===== src/rtl/load_align_unit.sv =====
// Load alignment unit: accepts one load at a time, fetches one or two aligned
// bus words, merges them, extracts the addressed field and sign/zero-extends it.

package load_align_pkg;
    typedef enum logic [1:0] {
        MSIZE1 = 2'd0,
        MSIZE2 = 2'd1,
        MSIZE4 = 2'd2,
        MSIZE8 = 2'd3
    } msize_t;
endpackage

module load_align_unit
    import load_align_pkg::*;
#(
    parameter int DATA_W         = 64,
    parameter int ADDR_W         = 64,
    parameter bit ALLOW_MISALIGN = 1'b1
) (
    input  logic              clk,
    input  logic              reset,
    input  logic              req_valid,
    output logic              req_ready,
    input  logic [ADDR_W-1:0] req_addr,
    input  msize_t            req_msize,
    input  logic              req_unsigned,
    output logic              dreq_valid,
    output logic [ADDR_W-1:0] dreq_addr,
    input  logic              dresp_valid,
    input  logic [DATA_W-1:0] dresp_data,
    output logic              resp_valid,
    input  logic              resp_ready,
    output logic [DATA_W-1:0] resp_data,
    output logic              resp_split,
    output logic              resp_err
);
    localparam int                BYTES     = DATA_W / 8;
    localparam int                OFF_W     = $clog2(BYTES);
    localparam logic [4:0]        BYTES_L   = 5'(BYTES);
    localparam logic [ADDR_W-1:0] STEP      = ADDR_W'(BYTES);
    localparam logic [ADDR_W-1:0] ALIGN_MSK = ~ADDR_W'(BYTES - 1);
    localparam bit                NO_DWORD  = (DATA_W == 32);

    typedef enum logic [1:0] {
        IDLE  = 2'd0,
        BEAT0 = 2'd1,
        BEAT1 = 2'd2,
        DONE  = 2'd3
    } state_t;

    // Access size in bytes.
    function automatic logic [3:0] size_bytes(input msize_t m);
        case (m)
            MSIZE1:  size_bytes = 4'd1;
            MSIZE2:  size_bytes = 4'd2;
            MSIZE4:  size_bytes = 4'd4;
            default: size_bytes = 4'd8;
        endcase
    endfunction

    // Keep the low n bytes of the shifted word and fill above with the sign bit.
    // A full-width field produces an all-ones mask, so signedness is irrelevant there.
    function automatic logic [DATA_W-1:0] extend(input logic [2*DATA_W-1:0] word,
                                                 input msize_t m, input logic uns);
        logic [6:0]        nbits;
        logic              sgn;
        logic [DATA_W-1:0] mask;
        nbits = {size_bytes(m), 3'b000};
        case (m)
            MSIZE1:  sgn = word[7];
            MSIZE2:  sgn = word[15];
            MSIZE4:  sgn = word[31];
            default: sgn = word[63];
        endcase
        sgn    = sgn & ~uns;
        mask   = ~({DATA_W{1'b1}} << nbits);
        extend = (word[DATA_W-1:0] & mask) | ({DATA_W{sgn}} & ~mask);
    endfunction

    state_t              state_q, state_d;
    logic [ADDR_W-1:0]   addr_q;
    msize_t              msize_q;
    logic                uns_q;
    logic                cross_q;
    logic [DATA_W-1:0]   beat0_q;
    logic                req_ready_q, req_ready_d;
    logic                dreq_valid_q, dreq_valid_d;
    logic [ADDR_W-1:0]   dreq_addr_q, dreq_addr_d;
    logic                resp_valid_q, resp_valid_d;
    logic [DATA_W-1:0]   resp_data_q, resp_data_d;
    logic                resp_split_q, resp_split_d;
    logic                resp_err_q, resp_err_d;

    logic                capture_s;
    logic [OFF_W-1:0]    req_off_s;
    logic [3:0]          req_n_s;
    logic                req_cross_s;
    logic [ADDR_W-1:0]   cur_addr_s;
    logic [ADDR_W-1:0]   aligned_s;
    logic [DATA_W-1:0]   b0_s;
    logic [DATA_W-1:0]   b1_s;
    logic [2*DATA_W-1:0] merged_s;
    logic [DATA_W-1:0]   ext_s;

    // Request geometry, address alignment and beat merge.
    always_comb begin
        req_off_s   = req_addr[OFF_W-1:0];
        req_n_s     = size_bytes(req_msize);
        req_cross_s = (5'(req_off_s) + 5'(req_n_s)) > BYTES_L;
        // Before capture the live request address is used; afterwards the latched one.
        cur_addr_s  = (state_q == IDLE) ? req_addr : addr_q;
        aligned_s   = cur_addr_s & ALIGN_MSK;
        // The beat arriving this cycle is merged directly so the result registers with it.
        b0_s        = (state_q == BEAT0) ? dresp_data : beat0_q;
        b1_s        = (state_q == BEAT1) ? dresp_data : {DATA_W{1'b0}};
        merged_s    = {b1_s, b0_s} >> {addr_q[OFF_W-1:0], 3'b000};
        ext_s       = extend(merged_s, msize_q, uns_q);
    end

    // Next-state and registered-output logic.
    always_comb begin
        state_d      = state_q;
        resp_data_d  = resp_data_q;
        resp_split_d = resp_split_q;
        resp_err_d   = resp_err_q;
        capture_s    = 1'b0;
        case (state_q)
            IDLE: begin
                if (req_valid && req_ready_q) begin
                    capture_s = 1'b1;
                    if ((req_msize == MSIZE8) && NO_DWORD) begin
                        state_d      = DONE;
                        resp_err_d   = 1'b1;
                        resp_data_d  = {DATA_W{1'b0}};
                        resp_split_d = 1'b0;
                    end else if (req_cross_s && !ALLOW_MISALIGN) begin
                        state_d      = DONE;
                        resp_err_d   = 1'b1;
                        resp_data_d  = {DATA_W{1'b0}};
                        resp_split_d = 1'b0;
                    end else begin
                        state_d = BEAT0;
                    end
                end else begin
                    state_d = IDLE;
                end
            end
            BEAT0: begin
                if (dresp_valid && cross_q) begin
                    state_d = BEAT1;
                end else if (dresp_valid) begin
                    state_d      = DONE;
                    resp_data_d  = ext_s;
                    resp_split_d = 1'b0;
                    resp_err_d   = 1'b0;
                end else begin
                    state_d = BEAT0;
                end
            end
            BEAT1: begin
                if (dresp_valid) begin
                    state_d      = DONE;
                    resp_data_d  = ext_s;
                    resp_split_d = 1'b1;
                    resp_err_d   = 1'b0;
                end else begin
                    state_d = BEAT1;
                end
            end
            DONE: begin
                if (resp_ready) begin
                    state_d      = IDLE;
                    resp_data_d  = {DATA_W{1'b0}};
                    resp_split_d = 1'b0;
                    resp_err_d   = 1'b0;
                end else begin
                    state_d = DONE;
                end
            end
            default: begin
                state_d      = IDLE;
                resp_data_d  = {DATA_W{1'b0}};
                resp_split_d = 1'b0;
                resp_err_d   = 1'b0;
            end
        endcase

        req_ready_d  = (state_d == IDLE);
        dreq_valid_d = (state_d == BEAT0) || (state_d == BEAT1);
        resp_valid_d = (state_d == DONE);
        case (state_d)
            BEAT0:   dreq_addr_d = aligned_s;
            BEAT1:   dreq_addr_d = aligned_s + STEP;
            default: dreq_addr_d = {ADDR_W{1'b0}};
        endcase
    end

    // State and output registers.
    always_ff @(posedge clk or posedge reset) begin
        if (reset) begin
            state_q      <= IDLE;
            req_ready_q  <= 1'b0;
            dreq_valid_q <= 1'b0;
            dreq_addr_q  <= {ADDR_W{1'b0}};
            resp_valid_q <= 1'b0;
            resp_data_q  <= {DATA_W{1'b0}};
            resp_split_q <= 1'b0;
            resp_err_q   <= 1'b0;
        end else begin
            state_q      <= state_d;
            req_ready_q  <= req_ready_d;
            dreq_valid_q <= dreq_valid_d;
            dreq_addr_q  <= dreq_addr_d;
            resp_valid_q <= resp_valid_d;
            resp_data_q  <= resp_data_d;
            resp_split_q <= resp_split_d;
            resp_err_q   <= resp_err_d;
        end
    end

    // Request attributes latched at acceptance.
    always_ff @(posedge clk or posedge reset) begin
        if (reset) begin
            addr_q  <= {ADDR_W{1'b0}};
            msize_q <= MSIZE1;
            uns_q   <= 1'b0;
            cross_q <= 1'b0;
        end else if (capture_s) begin
            addr_q  <= req_addr;
            msize_q <= req_msize;
            uns_q   <= req_unsigned;
            cross_q <= req_cross_s;
        end
    end

    // First bus beat, kept for merging with the second beat of a split load.
    always_ff @(posedge clk or posedge reset) begin
        if (reset) begin
            beat0_q <= {DATA_W{1'b0}};
        end else if ((state_q == BEAT0) && dresp_valid) begin
            beat0_q <= dresp_data;
        end
    end

    assign req_ready  = req_ready_q;
    assign dreq_valid = dreq_valid_q;
    assign dreq_addr  = dreq_addr_q;
    assign resp_valid = resp_valid_q;
    assign resp_data  = resp_data_q;
    assign resp_split = resp_split_q;
    assign resp_err   = resp_err_q;

endmodule


===== config.mk =====
export PLATFORM = asap7
export DESIGN_NAME = load_align_unit
export DESIGN_NICKNAME = d
export VERILOG_FILES = /design/src/rtl/load_align_unit.sv
export SDC_FILE = /design/constraint.sdc
export NUM_CORES = 1
export LEC_CHECK = 0
export BUFFER_PORTS_ARGS = -buffer_cell BUFx2_ASAP7_75t_R
export CAP_MARGIN = 20
export CORE_UTILIZATION = 60
export CORNER = TC
export DETAILED_ROUTE_END_ITERATION = 8
export GPL_ROUTABILITY_DRIVEN = 0
export PLACE_DENSITY = 0.81
export REMOVE_ABC_BUFFERS = 1
export SYNTH_ARGS = -nofsm -noshare
export SYNTH_HDL_FRONTEND = slang
export SYNTH_SLANG_ARGS = --single-unit

===== constraint.sdc =====
# times in ps, capacitances in fF
create_clock -name clk -period 1090 [get_ports clk]
set_input_delay 218 -clock clk [delete_from_list [all_inputs] [get_ports clk]]
set_output_delay 218 -clock clk [all_outputs]
set_load 2 [all_outputs]

[Yosys cells after proc, flatten, opt, wreduce, memory -nomap -nowiden]
Cells that the tools add are included.
Word-level totals
  bits in registers: 267
  input bits: 136
  logic and storage cells: 77
  output and inout bits: 133
Operators by class
  multiplexer cells: 27
  magnitude comparators: 1
  bitwise logic cells: 7
  $add $sub $neg: 2
  shifts and indexed selects: 2
  reduce and logical (&&, ||, !) cells: 11
  equal/unequal tests: 14
Operators with widths (number)
  64-bit two-way mux: 6
  64-bit one-hot mux with 3 select lines: 1
  64-bit AND: 2
  64-bit inverter: 2
  64-bit one-hot mux with 2 select lines: 1
  128-bit by 6-bit right shift with 64-bit output: 1
  64-bit by 4-bit adder with 64-bit output (second input constant): 1
  64-bit OR: 1
  64-bit by 7-bit << shifter with 64-bit output (first input constant): 1
  4-bit one-hot mux with 3 select lines: 2
  2-bit == test (second input constant): 6
  1-bit two-way mux: 10
  1-bit one-hot mux with 3 select lines: 3
  2-bit by 1-bit == test with 1-bit output (second input constant): 4
  2-bit zero test: 4
  2-bit inequality test (second input constant): 4
  2-bit one-hot mux with 4 select lines: 1
  2-bit two-way mux: 3
  3-bit by 4-bit adder with 5-bit output: 1
  5-bit by 4-bit greater-than comparator with 1-bit output (second input constant): 1
  5-bit AND reduction: 1
  1-bit logical AND: 3
  3-bit AND reduction: 1
  3-bit nonzero test: 1
  3 further kinds: 3

[Longest topological paths before layout]
Gate-level depths: netlist (run 1).
  depth in word-level cells: 10
  depth in mapped cells: 11
  gate-level depth less buffers: 8

[Worst setup path before layout (run 1)]
No wires, ideal clock.
  path type: input to register
  start point: input port req_addr[8]
  end point: register dreq_addr_q[48], in the netlist dreq_addr[48]
  arrival: 469.0 ps
  required time: 1069.4 ps
  slack: 600.4 ps
  buffers on the path: 2
  stages on the path: 9
  library setup time: 20.6 ps
  path through: AND4x1 -> AO21x1 -> AND3x1 -> AND4x1 -> BUFx3 -> AND4x1 -> BUFx6f -> AO32x1 -> AND3x1
Between the ends
  word-level cells in the longest chain between the ends: 3
Ends and longest elaborated chain
  start, declared: line 24  | input logic [ADDR_W-1:0] req_addr,
  64-bit two-way mux: line 111  | cur_addr_s = (state_q == IDLE) ? req_addr : addr_q;
  64-bit by 4-bit adder with 64-bit output: line 193  | BEAT1: dreq_addr_d = aligned_s + STEP;
  64-bit one-hot mux with 2 select lines: line 191  | case (state_d)
  net dreq_addr_d[48]: line 88  | logic [ADDR_W-1:0] dreq_addr_q, dreq_addr_d;
  end signal, assigned: line 204  | dreq_addr_q <= {ADDR_W{1'b0}};
  end signal, assigned: line 213  | dreq_addr_q <= dreq_addr_d;
  end, declared: line 88
The timed path passes the listed nets, and every way through them passes these cells.
A chain may end at the register's enable or synchronous reset.

[Worst setup path after layout (run 1)]
  start point: register addr_q[0]
  end point: register resp_data_q[50], in the netlist resp_data[50]
Between the ends
  word-level cells in the longest chain between the ends: 8
  elaborated cells between the ends (all ways): 9
  classes of those cells: shift: 1; mux: 4; bitwise: 4
Ends and longest elaborated chain
  start, declared: line 81  | logic [ADDR_W-1:0] addr_q;
  start signal, assigned: line 224  | addr_q <= {ADDR_W{1'b0}};
  start signal, assigned: line 229  | addr_q <= req_addr;
  128-bit by 6-bit right shift with 64-bit output *: line 116  | merged_s = {b1_s, b0_s} >> {addr_q[OFF_W-1:0], 3'b000};
  1-bit one-hot mux with 3 select lines: line 69  | case (m)
  1-bit AND: line 75  | sgn = sgn & ~uns;
  64-bit AND: line 77  | extend = (word[DATA_W-1:0] & mask) | ({DATA_W{sgn}} & ~mask);
  64-bit OR *: line 77
  64-bit two-way mux *: line 151, 161
  64-bit two-way mux: line 149  | if (dresp_valid && cross_q) begin
  64-bit one-hot mux with 3 select lines *: line 127  | case (state_q)
  end signal, assigned: line 206  | resp_data_q <= {DATA_W{1'b0}};
  end signal, assigned: line 215  | resp_data_q <= resp_data_d;
  end, declared: line 90  | logic [DATA_W-1:0] resp_data_q, resp_data_d;
Every way passes the cells marked *; elsewhere a longest branch is shown, timed or not. The select of a mux whose other input is x is not followed.

==> metrics.md, run 1 <==
| Metric | Value |
|---|---|
| Status | `finished with violations` |
| Failing checks | `max-slew violations` |
| Max-cap violation count | `0` |
| Layout area overhead | `10.81%` |
| Clock skew | `9.861 ps` |
| Clock root buffer | `BUFx8` |
| Final worst slack | `376.6 ps` |
| Final setup vio count | `0` |
| Total number of H-tree levels | `1` |
| CP peak stage delay | `164 ps` |
| Vias | `21,710` |
| VDD IR-drop max | `0.003832 V` |
| Cell count after synthesis | `2,102` |
| Hold WC Path Type | `reg -> reg` |
| Post-Layout Cell Count | `2,650` |
| Net Sw Power | `911.8 uW` |
| Hold slack | `69.70 ps` |
| Total Power | `2.201 mW` |
| Post-synth top area share | `0.3651` |
| WL M3 | `3269 microns` |
| Rows | `78` |
| Inserted Clock Buffers | `17` |
| All-Layer GR Usage | `0.1413` |
| Area of placed instances | `295.5 sq um` |
| Worst setup EP type | `flip-flop` |
| Synth area leader | `DFFASRHQNx1` |
| Filler Cells Inserted | `2,356` |
| Simple-gate share of the synthesized area | `0.2486` |
| Clock sinks | `263` |
| Sequential Area | `99.70 sq um` |
| Final period utilization | `0.6545` |
| Post-cts sizing count | `0` |
| Drt wl/cell | `2.457 microns` |
| DRT M2 WL | `1973 microns` |
| M4 wire len | `986 microns` |
| Flop pwr share | `0.266` |
| CTS max path bufs | `3` |
| Area of the multi-input gates | `149.1 sq um` |
| Critical path depth | `8` |
| Slowest CP cell | `DFFASRHQNx1` |
| Synth async-reset ratio | `1.000` |
| Post-DP HPWL | `4488 microns` |
| Dominant cells by area after synthesis | `DFFASRHQNx1, OA21x2, OA211x2` |
| Die Wd | `23.33 microns` |
| CP arrival | `778 ps` |
| Mean Syn Cell Area | `0.1299 sq um` |
| Chip height | `23.33 microns` |
| Compound-gate portion of the synthesized area | `0.2932` |
| I/O pins | `269` |
| Post-CTS Hold Buffers | `0` |
| Postcts setup bufs | `0` |
| Largest family of logic cells by synthesized area | `compound AO/OA/AOI/OAI gates` |
| Worst Setup Start Kind | `flip-flop` |
| DRT antenna net count | `0` |
| Core Area | `448.1 sq um` |
| Design area | `302.6 sq um` |
| Mapped Area | `273.1 sq um` |
| Die ar. | `544.4 sq um` |
| # DRC | `0` |
| Clk network pwr share | `0.102` |
| Number of global-route vias before repair | `19,480` |
| Vias/cell | `8.192` |
| Clock latency on the worst-skew pair | `90 ps` |
| Syn. warnings | `1` |
| Final worst path period need | `713.4 ps` |
| Setup tns final | `0 ps` |
| Unrepaired setup endpoints after global routing | `false` |
| Final Hold Viols | `0` |
| Slew Limit Fails | `135` |
| TritonCTS clock tree | `built` |
| Crit-path cells | `INVx3 -> BUFx3 -> OA211x2 -> OR5x1 -> OA211x2 -> AOI21x1 -> OA31x2 -> AO221x2` |
| Layout cell share with drive strength beyond 1 | `0.3577` |
| Placement Setup Slack | `392.0 ps` |
| Crit-path max FO | `87` |
| Register area share after synthesis | `0.3651` |
| First drt pass iteration count | `4` |
| Internal power | `1.290 mW` |
| Pwr dens | `7275 nW/um^2` |
| Most common cell after layout, fill and taps aside | `BUFx2` |
| Sw Ratio | `0.4142` |
| Dpl cells | `2,620` |
| N_diodes | `0` |
| Initial DRC Count | `694` |
| Most frequent cells in the layout | `BUFx2, DFFASRHQNx1, TIEHIx1` |
| Reg clk slew, reported paths | `18 ps` |
| Most used cell, CP | `OA211x2` |
| Lkg Pwr | `214.5 nW` |
| Pin count of the biggest net entering global routing | `137` |
| Post-synthesis xor/xnor area fraction | `0.004111` |
| Adder-cell share of the synthesized area | `0` |
| Setup Crit Path Kind | `reg -> reg` |
| Ys flop type | `DFFASRHQNx1` |
| Final core utilization | `0.6753` |
| Critical path required time | `1154 ps` |
| Bufs and invs on worst path | `2` |
| Final wirelength | `6512 microns` |
| Worst Hold Depth | `2` |
| Initial core utilization | `0.6094` |
| Fmax | `1402 MHz` |
| Register bit total from synthesis | `263` |
| Worst-margin pin slew | `430.1 ps` |
| Rel. slew slack | `-0.3441` |
| Reg2reg path depth | `8` |
| Nets | `2,620` |
| Synth unique cells | `48` |
| PortBufs | `264` |
| Congestion Overflow GR | `0` |
| First-pass GRT wire length | `10,080 microns` |
| Combinational share of power | `0.633` |
| CP top delay family | `compound AO/OA/AOI/OAI gates` |
==> cells in the mapped netlist (6+ instances only) <==
master and instances:
OA222x2 12, BUFx3 23, AND5x1 6, OR4x1 6
OA21x2 218, XNOR2x2 6, OR2x6 17, AOI211x1 17
AO221x1 40, OA211x2 159, AOI21x1 23, NAND2x1 210
NOR2x1 57, AND4x1 58, INVx1 205, AO32x1 30
NOR3x1 13, AND2x2 110, AND3x1 80, BUFx6f 15
AO21x1 177, NAND3x1 8, OR3x2 11, OAI21x1 30
DFFASRHQNx1 263, OR3x1 102, OR2x2 20, BUFx2 141
==> kinds of logic after synthesis <==
group,count (synthesis)
AND/OR/NAND/NOR,712
AO/OA/AOI/OAI,726
XOR/XNOR,7
buffers and inverters,392
other,2
flip-flops,263
==> power by group through the flow <==
stage / sequential (mW) / combinational (mW) / clock (mW)
finish: 0.585 / 1.39 / 0.224
global route: 0.593 / 1.45 / 0.234
CTS: 0.585 / 1.37 / 0.225
detailed placement: 0.590 / 1.37 / 0
global placement: 0.589 / 1.35 / 0
floorplan: 0.625 / 1.14 / 0
==> worst min-delay path: stages, from the launching register on <==
cell	delay (ps)
DFFASRHQNx1	52
INVx1	11
AO32x1	21
==> final cells by class <==
cell class                 instances  area share
inverter                         208     0.03060
timing repair buffer             282     0.07170
clock buffer                      26     0.02096
multi-input combinational       1445      0.4927
sequential                       263      0.3295
tie                              267     0.03860
tap                              156     0.01503
clock inverter                     3   0.0009637
==> worst paths after layout <==
check / startpoint / to / slack [ps]
worst max-delay path: addr_q[0]$_DFFE_PP0P_ / resp_data[50]$_DFFE_PP0P_ / 377
worst min-delay path: resp_split$_DFFE_PP0P_ / resp_split$_DFFE_PP0P_ / 70
worst max register to register: addr_q[0]$_DFFE_PP0P_ / resp_data[50]$_DFFE_PP0P_ / 377
worst min register to register: resp_split$_DFFE_PP0P_ / resp_split$_DFFE_PP0P_ / 70
max in group asynchronous: reset / addr_q[52]$_DFFE_PP0P_ / 700
min in group asynchronous: reset / addr_q[56]$_DFFE_PP0P_ / 153
==> state kept, by name (all words and copies together), names as in the netlist, 2 cells and up <==
| register | flops |
|---|---|
| addr_q | 64 |
| msize_q | 2 |
| resp_data | 64 |
| state_q | 2 |
| beat0_q | 64 |
| dreq_addr | 61 |
==> layer usage <==
layer,global-route usage,share of wire,up-vias
M7,0,0,-
M6,0,0,0
M5,0.03521,0.043,0
M4,0.03674,0.15,245
M3,0.2972,0.50,1878
M2,0.3224,0.30,11680
M1,-,-,7910
Power figures use the tool's default switching activity.
==> run 2, diff against run 1 <==
Settings changed: ABC_AREA set to 1, PLACE_DENSITY 0.81 to 0.8.
Clock period 1090 ps to 670 ps, I/O delays scaled along.
==> metrics.md, run 2 <==
| Metric | Value |
|---|---|
| Reg2reg path depth | `6` |
| Vias | `22,680` |
| Die ar. | `591.3 sq um` |
| Final period utilization | `0.8438` |
| Rel. slew slack | `0.06415` |
| Chip height | `24.32 microns` |
| # DRC | `0` |
| DRT antenna net count | `0` |
| All-Layer GR Usage | `0.1430` |
| Rows | `82` |
| Clock sinks | `263` |
| Post-Layout Cell Count | `3,044` |
| Clock latency on the worst-skew pair | `91 ps` |
| Status | `completed` |
| Final worst path period need | `565.3 ps` |
| Most common cell after layout, fill and taps aside | `NOR2x1` |
| Slowest CP cell | `DFFASRHQNx1` |
| Initial core utilization | `0.6067` |
| Reg-to-Reg End | `addr_q[48]$_DFFE_PP0P_` |
| Unrepaired setup endpoints after global routing | `false` |
| TritonCTS clock tree | `built` |
| Sequential Area | `99.70 sq um` |
| Layout cell share with drive strength beyond 1 | `0.2066` |
| Area of the multi-input gates | `173.2 sq um` |
| Most frequent cells in the layout | `NOR2x1, AO21x1, NAND2x1` |
| Worst Hold End | `addr_q[25]$_DFFE_PP0P_` |
| First-pass GRT wire length | `10,950 microns` |
| Crit-path max FO | `88` |
| Nets | `3,005` |
| Mapped Area | `298.8 sq um` |
| Worst Setup Start Kind | `flip-flop` |
| CP peak stage delay | `90 ps` |
| Crit-path cells | `AND2x4 -> AND3x1 -> BUFx3 -> BUFx6f -> NOR2x1 -> AO21x1` |
| Post-CTS Hold Buffers | `0` |
| Reg clk slew, reported paths | `21 ps` |
| Synth area leader | `DFFASRHQNx1` |
| Ys flop type | `DFFASRHQNx1` |
| Register area share after synthesis | `0.3336` |
| Hold slack | `62.51 ps` |
| Worst Hold Depth | `2` |
| VDD IR-drop max | `0.006279 V` |
| Cell with the most instances after synthesis | `NOR2x1` |
| Design area | `331.1 sq um` |
| Post-synth top area share | `0.3336` |
| Setup tns final | `0 ps` |
| Fmax | `1769 MHz` |
| Synth unique cells | `41` |
| Pwr dens | `11,740 nW/um^2` |
| Final Hold Viols | `0` |
| Postcts setup bufs | `0` |
| First drt pass iteration count | `4` |
| Dominant cells by area after synthesis | `DFFASRHQNx1, NOR2x1, AO21x1` |
| Syn. warnings | `1` |
| Hold WC Path Type | `in -> reg` |
| Inserted Clock Buffers | `17` |
| Lkg Pwr | `221.3 nW` |
| Synth async-reset ratio | `1.000` |
| Register bit total from synthesis | `263` |
| Reg2reg start | `state_q[0]$_DFF_PP0_` |
| Layout area overhead | `10.81%` |
| Number of global-route vias before repair | `20,690` |
| Critical path required time | `749 ps` |
| CTS max path bufs | `3` |
| Most frequent cells after synthesis | `NOR2x1, AO21x1, NAND2x1, DFFASRHQNx1, INVx1` |
| Cell count after synthesis | `2,454` |
| I/O pins | `269` |
| Mean Syn Cell Area | `0.1218 sq um` |
| Setup Crit Path Kind | `reg -> reg` |
| Clock root buffer | `BUFx8` |
| Worst setup EP type | `flip-flop` |
| Final wirelength | `7081 microns` |
| Filler Cells Inserted | `2,746` |
| Core Area | `492.6 sq um` |
| N_diodes | `0` |
| FF-to-FF setup slack | `105 ps` |
| Total number of H-tree levels | `1` |
| Slew Limit Fails | `0` |
| Total Power | `3.886 mW` |
| Post-cts sizing count | `0` |
| Max-cap violation count | `0` |
| Post-DP HPWL | `5277 microns` |
| PortBufs | `264` |
| CP arrival | `645 ps` |
| Initial DRC Count | `463` |
| Drt wl/cell | `2.326 microns` |
| Hold Crit Start | `req_addr[25]` |
| Pin count of the biggest net entering global routing | `124` |
| Area of placed instances | `323.9 sq um` |
| Dpl cells | `3,014` |
| Clock skew | `11.49 ps` |
| Worst-margin pin slew | `299.5 ps` |
| Die Wd | `24.32 microns` |
| Congestion Overflow GR | `0` |
| Final setup vio count | `0` |
| Vias/cell | `7.451` |
[run 2: cell count changes in the layout (fill, tap and decap cells not counted), moves of 32 or more]
cell	before	now
AOI21x1	23	175
OR3x1	102	20
NAND2x1	210	320
AND3x1	80	48
INVx1	201	252
AO21x1	177	340
AND4x1	58	2
NOR2x1	57	367
OA21x2	218	83
AO221x1	40	0
OA211x2	159	8
OAI21x1	30	186
[run 2: metrics by stage]
stage	setup WS (ps)	util
floorplan	-637.1	-
global placement	158.9	0.6575
detailed placement	146.2	0.6575
CTS	143.3	0.6723
global route	101.9	0.6723
finish	104.7	0.6723
[run 2: where the power goes]
| group | switching [mW] | internal [mW] |
|---|---|---|
| registers | 0.118 | 0.719 |
| clock network | 0.178 | 0.197 |
| logic | 1.65 | 1.02 |
[run 2: area by class of cell]
type                            instances  share of cell area
Clock buffer                           23             0.01827
Tie cell                              267             0.03527
Inverter                              264             0.03571
Multi-Input combinational cell       1759              0.5229
Clock inverter                          7            0.003698
Tap cell                              164             0.01444
Sequential cell                       263              0.3011
Timing Repair Buffer                  297             0.06860
[run 2: critical path, delay by kind of cell (launching register included)]
| kind | cells | cell delay (ps) |
|---|---|---|
| simple gates | 3 | 156 |
| buf+inv | 2 | 148 |
| flops | 1 | 90 |
| compound gates | 1 | 28 |
[run 2: kinds of logic (layout without fill, tap and decap cells)]
| kind of cell | after synthesis | count (layout) | synth area share |
|---|---|---|---|
| and+or+nand+nor | 930 | 930 | 0.2902 |
| AOI/OAI and AO/OA | 822 | 822 | 0.2855 |
| buffers and inverters | 430 | 591 | 0.08665 |
| DFF | 263 | 263 | 0.3336 |
| xor gates and xnor gates | 7 | 7 | 0.003757 |
| other | 2 | 267 | 0.0002927 |
[run 2: how the worst max path moves through the flow]
| stage | cells past startpoint | startpoint | endpoint |
|---|---|---|---|
| floorplan | 8 | addr_q[1]$_DFFE_PP0P_ | resp_data[32]$_DFFE_PP0P_ |
| global placement | 9 | state_q[0]$_DFF_PP0_ | dreq_addr[38]$_DFF_PP0_ |
| detailed placement | 9 | state_q[1]$_DFF_PP0_ | beat0_q[39]$_DFFE_PP0P_ |
| CTS | 9 | state_q[0]$_DFF_PP0_ | dreq_addr[37]$_DFF_PP0_ |
| global route | 8 | state_q[0]$_DFF_PP0_ | dreq_addr[16]$_DFF_PP0_ |
| finish | 6 | state_q[0]$_DFF_PP0_ | addr_q[48]$_DFFE_PP0P_ |
[run 2: layer usage]
metal | routed length, microns | vias up | track usage
M1 | - | 8453 | -
M2 | 2220 | 12390 | 0.3113
M3 | 3779 | 1605 | 0.3243
M4 | 810 | 236 | 0.02587
M5 | 270 | 2 | 0.03139
M6 | 1 | 0 | 0
M7 | 0 | - | 0
==> run 3, diff against run 2 <==
Settings changed: ABC_AREA 1 to 0, PLACE_DENSITY 0.8 to 0.81.
Clock period 670 ps to 560 ps, I/O delays scaled along.
==> metrics.md, run 3 (same netlist as run 1, synthesis figures left out) <==
| Metric | Value |
|---|---|
| Hold WC Path Type | `in -> reg` |
| Max-cap violation count | `0` |
| Rel. slew slack | `-0.04858` |
| Number of global-route vias before repair | `19,670` |
| First-pass GRT wire length | `10,430 microns` |
| Worst setup EP type | `flip-flop` |
| Crit-path max FO | `93` |
| # DRC | `0` |
| CP peak stage delay | `84 ps` |
| Bufs and invs on worst path | `2` |
| Failing checks | `max-slew violations` |
| Unrepaired setup endpoints after global routing | `false` |
| Final wirelength | `6851 microns` |
| Worst-margin pin slew | `335.5 ps` |
| Setup Crit Path Kind | `reg -> reg` |
| Vias | `22,300` |
| TritonCTS clock tree | `built` |
| Inserted Clock Buffers | `17` |
| Reg-to-Reg End | `resp_data[50]$_DFFE_PP0P_` |
| VDD IR-drop max | `0.007159 V` |
| CP arrival | `585 ps` |
| Final worst path period need | `521.1 ps` |
| Rows | `78` |
| Initial core utilization | `0.6094` |
| Post-CTS Hold Buffers | `0` |
| Critical path endpoint | `resp_data[50]$_DFFE_PP0P_` |
| Layout cell share with drive strength beyond 1 | `0.3638` |
| Final period utilization | `0.9306` |
| CP top delay family | `compound AO/OA/AOI/OAI gates` |
| DRT M2 WL | `2083 microns` |
| Slowest CP cell | `DFFASRHQNx1` |
| Post-cts sizing count | `0` |
| Vias/cell | `8.338` |
| WL M3 | `3462 microns` |
| Status | `finished with violations` |
| Clock latency on the worst-skew pair | `89 ps` |
| Slew Limit Fails | `38` |
| Dpl cells | `2,646` |
| Crit-path cells | `BUFx10 -> OA211x2 -> OR5x1 -> OA211x2 -> AOI21x1 -> OA31x2 -> BUFx6f -> AO221x2` |
| Critical path depth | `8` |
| Pin count of the biggest net entering global routing | `130` |
| Initial DRC Count | `747` |
| Sw Ratio | `0.4202` |
| Combinational share of power | `0.641` |
| N_diodes | `0` |
| Nets | `2,645` |
| Pwr dens | `14,120 nW/um^2` |
| Worst Setup Start Kind | `flip-flop` |
| Clock skew | `11.30 ps` |
| Most common cell after layout, fill and taps aside | `BUFx2` |
| FF-to-FF setup slack | `39 ps` |
| Most used cell, CP | `OA211x2` |
| PortBufs | `264` |
| Flop pwr share | `0.260` |
| Final Hold Viols | `0` |
| Die Wd | `23.33 microns` |
| Congestion Overflow GR | `0` |
| Clock root buffer | `BUFx8` |
| Reg2reg path depth | `8` |
| Layout area overhead | `11.73%` |
| DRT antenna net count | `0` |
| Fmax | `1919 MHz` |
| Core Area | `448.1 sq um` |
| Clock sinks | `263` |
| Most frequent cells in the layout | `BUFx2, DFFASRHQNx1, TIEHIx1` |
| Critical path required time | `623 ps` |
| Lkg Pwr | `218.0 nW` |
| M4 wire len | `1023 microns` |
| First drt pass iteration count | `4` |
| Drt wl/cell | `2.562 microns` |
| Reg clk slew, reported paths | `19 ps` |
| Chip height | `23.33 microns` |
| Final core utilization | `0.6809` |
| Post-Layout Cell Count | `2,674` |
| Internal power | `2.498 mW` |
| Postcts setup bufs | `0` |
| Filler Cells Inserted | `2,341` |
| Post-DP HPWL | `4705 microns` |
| Setup crit start | `state_q[0]$_DFF_PP0_` |
| CTS max path bufs | `3` |
| Setup tns final | `0 ps` |
| Total number of H-tree levels | `1` |
| I/O pins | `269` |
| Clk network pwr share | `0.099` |
| All-Layer GR Usage | `0.1473` |
| Final setup vio count | `0` |
| Reg2reg start | `state_q[0]$_DFF_PP0_` |
| Die ar. | `544.4 sq um` |
| Net Sw Power | `1.811 mW` |
[run 3: final cells by class]
class	count	area [sq um]	area share
repair buffers	307	24.29	0.07961
well taps	156	4.549	0.01491
tie cells	267	11.68	0.03828
clock buffers	25	6.036	0.01978
flip-flops and latches	263	99.70	0.3268
clock inverters	3	0.5103	0.001673
inverters	208	9.258	0.03035
multi-input cells	1445	149.1	0.4886
[run 3: how the worst min path moves through the flow]
| stage | from | endpoint | slack [ps] | depth (start not counted) |
|---|---|---|---|---|
| after global placement | resp_split$_DFFE_PP0P_ | resp_split$_DFFE_PP0P_ | 68 | 2 |
| final | dresp_data[57] | beat0_q[57]$_DFFE_PP0P_ | 47 | 2 |
| after global routing | dresp_data[57] | beat0_q[57]$_DFFE_PP0P_ | 43 | 2 |
| after floorplan | addr_q[63]$_DFFE_PP0P_ | addr_q[63]$_DFFE_PP0P_ | 69 | 2 |
| after CTS | dresp_data[58] | beat0_q[58]$_DFFE_PP0P_ | 43 | 2 |
| after detailed placement | resp_split$_DFFE_PP0P_ | resp_split$_DFFE_PP0P_ | 69 | 2 |
[run 3: power by group through the flow]
| stage | Combinational (mW) | Sequential (mW) | Clock, mW |
|---|---|---|---|
| 2_1_floorplan | 2.22 | 1.22 | 0 |
| 3_3_place_gp | 2.69 | 1.13 | 0 |
| 3_5_place_dp | 2.72 | 1.13 | 0 |
| 4_1_cts | 2.73 | 1.12 | 0.426 |
| 5_1_grt | 2.86 | 1.14 | 0.442 |
| 6_report | 2.76 | 1.12 | 0.425 |
[run 3: layer usage]
metal / vias up / track usage / part of all wire
M7: - / 0 / 0
M6: 2 / 0 / 0
M5: 2 / 0.03692 / 0.041
M4: 237 / 0.03487 / 0.15
M3: 1964 / 0.3135 / 0.51
M2: 12130 / 0.3343 / 0.30
M1: 7959 / - / -
[run 3: through the flow]
| stage | setup WS [ps] | power (mW) | instance area [sq um] | hold WS [ps] |
|---|---|---|---|---|
| 2_1_floorplan | -809.0 | 3.438 | 269.6 | 68.86 |
| 3_3_place_gp | 80.93 | 3.821 | 298.6 | 68.25 |
| 3_5_place_dp | 76.75 | 3.855 | 298.6 | 68.87 |
| 4_1_cts | 72.43 | 4.279 | 305.1 | 43.36 |
| 5_1_grt | 52.64 | 4.442 | 305.1 | 43.37 |
| 6_report | 38.85 | 4.310 | 305.1 | 46.89 |
